**src/rtl/regfile_wb_arbiter_pkg.sv**
```systemverilog
// Register-file constants, arbiter port bundles and pointer helper,
// shared between the write-back arbiter and the register file.
package regfile_wb_arbiter_pkg;

  localparam int RF_SEL_W    = 4;
  localparam int RF_DATA_W   = 32;
  localparam int RF_NUM_REGS = 1 << RF_SEL_W;
  localparam int WB_NUM_REQ  = 3;

  typedef struct packed {
    logic                             hold;
    logic [WB_NUM_REQ-1:0]            req_valid;
    logic [WB_NUM_REQ*RF_SEL_W-1:0]   req_sel;
    logic [WB_NUM_REQ*RF_DATA_W-1:0]  req_data;
  } PortIn_WbArbiter;

  typedef struct packed {
    logic [WB_NUM_REQ-1:0] req_ready;
    logic                  wr_en;
    logic [RF_SEL_W-1:0]   wr_sel;
    logic [RF_DATA_W-1:0]  wr_data;
    logic                  busy;
  } PortOut_WbArbiter;

  // (g+1) mod num_req without a divider
  function automatic int next_ptr(input int g, input int num_req);
    return (g >= num_req - 1) ? 0 : g + 1;
  endfunction

endpackage

```
**src/rtl/regfile_wb_arbiter_pick.sv**
```systemverilog
// Combinational one-hot picker: first valid bit at or after start_idx,
// wrapping around; also returns the encoded winner index.
module regfile_wb_arbiter_pick #(
  parameter int N     = 3,
  parameter int IDX_W = 2
) (
  input  logic [N-1:0]     valid,
  input  logic [IDX_W-1:0] start_idx,
  output logic [N-1:0]     grant,
  output logic [IDX_W-1:0] grant_idx,
  output logic             grant_any
);

  int               cand;
  logic [IDX_W-1:0] cand_idx;

  always_comb begin
    grant     = '0;
    grant_idx = '0;
    grant_any = 1'b0;
    cand      = 0;
    cand_idx  = '0;
    for (int k = 0; k < N; k++) begin
      cand = int'(start_idx) + k;
      if (cand >= N) cand = cand - N;
      cand_idx = IDX_W'(cand);
      if (!grant_any && valid[cand_idx]) begin
        grant_any       = 1'b1;
        grant[cand_idx] = 1'b1;
        grant_idx       = cand_idx;
      end
    end
  end

endmodule

```
**src/rtl/regfile_wb_arbiter.sv**
```systemverilog
// Write-back arbiter for the register file's single write port.
// Build option REGFILE_WB_ARBITER_ROUND_ROBIN_EN: round-robin; otherwise fixed priority.
module regfile_wb_arbiter
  import regfile_wb_arbiter_pkg::*;
#(
  parameter int NUM_REQ = WB_NUM_REQ,
  parameter int SEL_W   = RF_SEL_W,
  parameter int DATA_W  = RF_DATA_W
) (
  input  logic                      clk,
  input  logic                      rst,
  input  logic                      hold,
  input  logic [NUM_REQ-1:0]        req_valid,
  input  logic [NUM_REQ*SEL_W-1:0]  req_sel,
  input  logic [NUM_REQ*DATA_W-1:0] req_data,
  output logic [NUM_REQ-1:0]        req_ready,
  output logic                      wr_en,
  output logic [SEL_W-1:0]          wr_sel,
  output logic [DATA_W-1:0]         wr_data,
  output logic                      busy
);

  localparam int IDX_W = (NUM_REQ > 1) ? $clog2(NUM_REQ) : 1;

  logic [NUM_REQ-1:0] valid_gated;
  logic [NUM_REQ-1:0] grant;
  logic [IDX_W-1:0]   grant_idx;
  logic [IDX_W-1:0]   start_idx;
  logic               grant_any;
  logic [SEL_W-1:0]   sel_mux;
  logic [DATA_W-1:0]  data_mux;

  // Reset and hold both mask every request before arbitration
  assign valid_gated = (rst || hold) ? '0 : req_valid;

`ifdef REGFILE_WB_ARBITER_ROUND_ROBIN_EN
  logic [IDX_W-1:0] ptr_q;
  logic [IDX_W-1:0] ptr_d;

  always_comb begin
    ptr_d = ptr_q;
    if (grant_any) ptr_d = IDX_W'(next_ptr(int'(grant_idx), NUM_REQ));
  end

  always_ff @(posedge clk) begin
    if (rst) ptr_q <= '0;
    else     ptr_q <= ptr_d;
  end

  assign start_idx = ptr_q;
`else
  assign start_idx = '0;
`endif

  regfile_wb_arbiter_pick #(
    .N     (NUM_REQ),
    .IDX_W (IDX_W)
  ) u_pick (
    .valid     (valid_gated),
    .start_idx (start_idx),
    .grant     (grant),
    .grant_idx (grant_idx),
    .grant_any (grant_any)
  );

  assign req_ready = grant;

  always_comb begin
    sel_mux  = '0;
    data_mux = '0;
    for (int i = 0; i < NUM_REQ; i++) begin
      if (grant[i]) begin
        sel_mux  = req_sel[i*SEL_W +: SEL_W];
        data_mux = req_data[i*DATA_W +: DATA_W];
      end
    end
  end

  // r0 writes are consumed but never enabled
  always_ff @(posedge clk) begin
    if (rst) begin
      wr_en   <= 1'b0;
      wr_sel  <= '0;
      wr_data <= '0;
      busy    <= 1'b0;
    end else begin
      wr_en <= grant_any && (sel_mux != '0);
      if (grant_any) begin
        wr_sel  <= sel_mux;
        wr_data <= data_mux;
      end
      busy <= |(req_valid & ~grant);
    end
  end

endmodule

```
**config.mk**
```make
export PLATFORM = ihp-sg13g2
export DESIGN_NAME = regfile_wb_arbiter
export DESIGN_NICKNAME = d
export VERILOG_FILES = /design/src/rtl/regfile_wb_arbiter_pkg.sv /design/src/rtl/regfile_wb_arbiter_pick.sv /design/src/rtl/regfile_wb_arbiter.sv
export SDC_FILE = /design/constraint.sdc
export NUM_CORES = 1
export LEC_CHECK = 0
export ABC_AREA = 0
export BUFFER_PORTS_ARGS = -buffer_cell sg13g2_buf_2
export CAP_MARGIN = 20
export CORE_UTILIZATION = 49
export CTS_CLUSTER_DIAMETER = 50
export DETAILED_ROUTE_END_ITERATION = 10
export GPL_ROUTABILITY_DRIVEN = 1
export HOLD_SLACK_MARGIN = 0.1
export PLACE_DENSITY_LB_ADDON = 0.1
export SLEW_MARGIN = 0
export SYNTH_ARGS = -nofsm -noshare
export SYNTH_HDL_FRONTEND = slang
export SYNTH_SLANG_ARGS = --single-unit
export TNS_END_PERCENT = 100
```
**constraint.sdc**
```tcl
create_clock -name clk -period 1.65 [get_ports clk]
set_input_delay 0.165 -clock clk [delete_from_list [all_inputs] [get_ports clk]]
set_output_delay 0.165 -clock clk [all_outputs]
set_load 0.03 [all_outputs]
```
After elaboration in Yosys (flattened, before gate mapping)
Index checks and enable logic that the tools add are counted.
Cells by class
  add/subtract/negate cells: 0
  multipliers: 0
  div/mod/pow operators: 0
  $lt $le $gt $ge: 0
  equality and inequality tests: 0
  shift operators: 0
  muxes and demuxes: 13
  bitwise operators: 2
  reductions and logical operators: 8
Operator list (number)
  $mux 32: 3
  $mux 4: 3
  $mux 3: 2
  $mux 1: 4
  $reduce_bool 4->1: 1
  $and 3x3->3: 1
  $logic_and 1x1->1: 3
  $not 3->3: 1
  $reduce_or 3->1: 1
  $logic_not 1->1: 2
  $mux 2: 1
  $logic_or 1x1->1: 1
Word-level totals
  flip-flop bits (word level): 38
  latch bits: 0
  RAM bits: 0
  memory bits (read-only): 0
  input port bits: 114
  output and inout bits: 41
  word-level logic and storage cells: 27
  memories: 0

Depth between registers and ports, before layout
  depth after elaboration: 14
  gate-level depth with buffers: 7
  gate-level depth less buffers: 5

Modules after synthesis
Synthesis repeated with hierarchy kept, for this count alone.
Unflattened totals
  cells, all modules: 284
  area, all modules: 4728.1 µm²
By module, submodules not included
  regfile_wb_arbiter: times used 1, cells each 269, area an instance 4579.4 µm², seq. area each 1861.6 µm²
  regfile_wb_arbiter_pick: times used 1, cells each 15, area an instance 148.8 µm², seq. area each 0.0 µm²

Worst setup path after synthesis
No wires, ideal clock.
  path type: input to register
  start: input rst
  end: register wr_data[10]
  setup time: 0.128 ns
  arrival: 0.866 ns
  required time: 1.522 ns
  slack: 0.655 ns
  stages on the path: 7
  path buffers: 3
  cells stage by stage: buf_8 -> nor3_2 -> and2_2 -> buf_8 -> buf_2 -> a221oi_1 -> a21oi_2
On the way
  elaborated cells between the ends (all ways): 15
  classes of those cells: 10 x mux; 5 x reduce/logical
RTL lines
  start: declaration: line regfile_wb_arbiter.sv:11  | input logic rst,
  $logic_or 1x1->1 *: line regfile_wb_arbiter.sv:34  | assign valid_gated = (rst || hold) ? '0 : req_valid;
  $mux 3 *: line regfile_wb_arbiter.sv:34
  $mux 1: line regfile_wb_arbiter_pick.sv:27  | if (!grant_any && valid[cand_idx]) begin
  $logic_not 1->1: line regfile_wb_arbiter_pick.sv:27
  $logic_and 1x1->1 *: line regfile_wb_arbiter_pick.sv:27
  $mux 2 *: line regfile_wb_arbiter_pick.sv:27
  $mux 3 *: line regfile_wb_arbiter_pick.sv:27
  net req_ready[1]: line regfile_wb_arbiter.sv:16  | output logic [NUM_REQ-1:0] req_ready,
  $mux 32 * (2 in series): line regfile_wb_arbiter.sv:72  | if (grant[i]) begin
  end signal: assignment: line regfile_wb_arbiter.sv:90  | wr_data <= data_mux;
  end: declaration: line regfile_wb_arbiter.sv:19  | output logic [DATA_W-1:0] wr_data,
Mark *: on every way through the listed nets, which the timed path passes. The rest lies on a longest branch.
A chain may end at the register's enable or synchronous reset.

Worst setup path after layout
  start: input rst
  end: output req_ready[0]
On the way
  word-level cells in the longest chain between the ends: 5
Ends and longest elaborated chain (line)
  $logic_or 1x1->1: regfile_wb_arbiter.sv:34
  $mux 3: regfile_wb_arbiter.sv:34
  $mux 1: regfile_wb_arbiter_pick.sv:27
  $mux 2: regfile_wb_arbiter_pick.sv:27
  $mux 3: regfile_wb_arbiter_pick.sv:27
  end: declaration: regfile_wb_arbiter.sv:16
No other way between the ends.

==> impl_metrics.py <==
metrics = {
    "cells_and_area": {
        "diodes": 0,
        "drive_gt1_share_pct": 53.58,
        "area_delta_synth_final_pct": 44.03,
        "final_util_pct": 73.98,
        "fin_nets": 547,
    },
    "die": {
        "tap_cells": 0,
        "start_util_pct": 51.36,
        "die_area_um2": 15800,
        "die_w_um": 125.7,
        "io_pins": 155,
        "fp-row-count": 23,
        "die_y_um": 125.7,
        "coreArea_um2": 7845,
    },
    "grt": {
        "grt_max_degree": 9,
        "antenna_found_initial": 0,
        "grt_pass1_wl_um": 16400,
        "grt_pass1_vias": 2382,
        "grt_overflow": 0,
        "track_usage_pct": 9.521,
    },
    "yosys": {
        "ys_seq_elements": 38,
        "synth_area_leaders": "dfrbpq_1 46%, a221oi_1 11%, a21oi_2 11%",
        "syn_area_per_cell_um2": 18.15,
        "ys_types": 25,
        "synth_area_leader_cell": "dfrbpq_1",
        "syn-cell-area_um2": 4030,
        "synth_top_cell_area_share_pct": 46.20,
        "syn_inst": 222,
        "yosysSeqAreaShare_pct": 46.20,
        "yosysWarnings": 1,
    },
    "pwr": {
        "power_frac_clock_pct": 20.0,
        "seqPwrFrac_pct": 64.1,
        "internal_power_mw": 1.662,
        "pwr-share-comb_pct": 15.8,
        "p_leak_nw": 160.1,
        "pwr_density_cell_nw_per_um2": 356.9,
        "vdd_drop_max_uv": 5536,
        "switchingPower_mw": 0.4097,
        "swShare_pct": 19.77,
    },
    "drt": {
        "drt_iter0_drc": 112,
        "drtPass1Iterations": 6,
        "vias": 2198,
        "drtAntennaViolNets": 0,
        "drc": 0,
        "wl_per_cell_um": 25.40,
        "vias_per_cell": 5.076,
        "drt-total-wl_um": 11000,
    },
    "min_path": {
        "hold_depth": 3,
        "min_to": "busy$_SDFF_PP0_",
        "hold_path.class": "input pin to flop",
        "hp-start": "req_valid[1]",
    },
    "worst_setup_path": {
        "r2r_start": "wr_data[18]$_SDFFE_PP0P_",
        "worstPathRequired_ns": 1.48,
        "r2r_slack_ns": 1.17,
        "r2r-end": "wr_data[18]$_SDFFE_PP0P_",
        "start_kind": "input pin",
        "reg2reg_depth": 2,
        "worstSetupPathType": "input pin to output port",
        "endpoint_kind": "output port",
        "worst-path-max-fanout": 8,
        "worstPathArrival_ns": 1.40,
    },
    "cts": {
        "cts-root-to-sink-buffers": 2,
        "clockRootBuffer": "buf_4",
        "clock_latency_ns": 0.23,
        "clock_sinks": 38,
        "htreeDepth": 3,
        "clkTransAtPathRegs_ns": 0.04,
        "cts_made_buffers": 9,
        "cts_tree": "built",
    },
    "sta": {
        "fin_crit_sh_pct": 94.59,
        "hold_viol": 0,
        "setup_violations": 0,
        "max_freq_mhz": 640.7,
        "relSlewSlack_pct": 88.66,
        "final.setup.tns_ns": 0,
        "drv_fanout": 0,
        "maxSlewViolCount": 0,
        "finClkSkew_ns": 0,
        "tightest_slew_ns": 0.2843,
        "rsz0062_at_grt": "no",
        "fin_crit_ns": 1.561,
    },
    "outcome": {
        "status": "finished, final reports clean",
    },
    "place": {
        "io_buffers": 154,
        "place_congestion": 0.5907,
        "hpwlAfterDp_um": 9400,
    },
    "flow_run": {
        "maxCapViolCount": 0,
    },
}
==> metrics by stage <==
| step | std cells | hold slack (ns) | setup WS, ns | cell area [um^2] | power (mW) |
|---|---|---|---|---|---|
| after floorplan | 259 | 0.2675 | 0.6553 | 4298 | 1.520 |
| after global placement | 421 | 0.2868 | 0.3852 | 5639 | 1.660 |
| after detailed placement | 421 | 0.2888 | 0.3091 | 5639 | 1.669 |
| after CTS | 433 | 0.1291 | 0.01699 | 5797 | 2.083 |
| after global routing | 433 | 0.1354 | 0.001498 | 5804 | 2.158 |
| final | 433 | 0.1352 | 0.08924 | 5804 | 2.072 |
==> kinds of logic (layout without fill, tap and decap cells) <==
kind of cell	Yosys count	count (layout)	synth area share (%)
buffers and inverters	22	196	6.709
and+or+nand+nor	82	82	20.58
DFF	38	38	46.20
AOI/OAI and AO/OA	79	79	26.34
other	1	38	0.1801
==> power groups by stage <==
stage	sequential (mW)	combinational, mW	clock [mW]
after detailed placement	1.34	0.324	0
after floorplan	1.39	0.131	0
after global routing	1.33	0.355	0.472
after global placement	1.34	0.318	0
final	1.33	0.328	0.415
after CTS	1.33	0.327	0.427
==> cell usage in the layout, fill, tap and decap left out, drive strengths merged <==
cell / instances
a21o: 1
a21oi: 36
a221oi: 31
a22oi: 5
and2: 33
and4: 1
buf: 191
dfrbpq: 38
dlygate4sd3: 1
inv: 4
nand2: 33
nand3: 3
nand4: 1
nor2b: 4
nor3: 5
o21ai: 6
or2: 1
or3: 1
tiehi: 38
==> synth_stat cells (all sizes together) <==
| cell type | count |
|---|---|
| or2 | 1 |
| a21oi | 36 |
| nand2 | 33 |
| inv | 2 |
| buf | 20 |
| nor2b | 4 |
| or3 | 1 |
| and4 | 1 |
| nor3 | 5 |
| a21o | 1 |
| dfrbpq | 38 |
| nand3 | 3 |
| o21ai | 6 |
| a221oi | 31 |
| nand4 | 1 |
| and2 | 33 |
| a22oi | 5 |
| tiehi | 1 |
==> metal layers <==
metal	vias to the layer above	routed length, um	track usage [%]	share of wire (%)
Metal5	-	0	0	0
Metal4	0	89	0	0.81
Metal3	18	4576	14.51	42
Metal2	952	6334	24.87	58
Metal1	1228	-	-	-
==> state kept, by name, indices dropped and copies added (netlist names) <==
register and count:
wr_data 32, wr_sel 4, busy 1, wr_en 1
==> repair_timing <==
action / 4_1_cts / 5_1_grt
endpoints found under the setup margin: 0 / 3
setup buffers: 0 / 0
hold buffers: 1 / 0
gates resized for setup: 0 / 4
endpoints found under the hold margin: 1 / 0
==> critical path: stages <==
cell and delay, ns:
dlygate4sd3_1 0.37, buf_2 0.11, nor3_2 0.22, buf_2 0.19, buf_1 0.17, buf_2 0.16
==> final cells by class <==
type                            instances  area (um^2)
Clock buffer                            9        130.6
Tie cell                               38        275.8
Clock inverter                          2        10.89
Fill cell                             397         2041
Timing Repair Buffer                  183         1624
Inverter                                2        10.89
Sequential cell                        38         1862
Multi-Input combinational cell        161         1891
==> worst max-delay path by stage <==
stage	cells after the start	endpoint	slack (ns)	from
detailed placement	8	wr_sel[3]$_SDFFE_PP0P_	0.31	req_valid[0]
finish	6	req_ready[0]	0.09	rst
floorplan	7	wr_data[10]$_SDFFE_PP0P_	0.66	rst
CTS	7	req_ready[1]	0.02	rst
global placement	8	wr_sel[0]$_SDFFE_PP0P_	0.39	req_valid[0]
global route	7	req_ready[2]	0.001	rst
No activity file was read; power rests on OpenSTA's default activity.
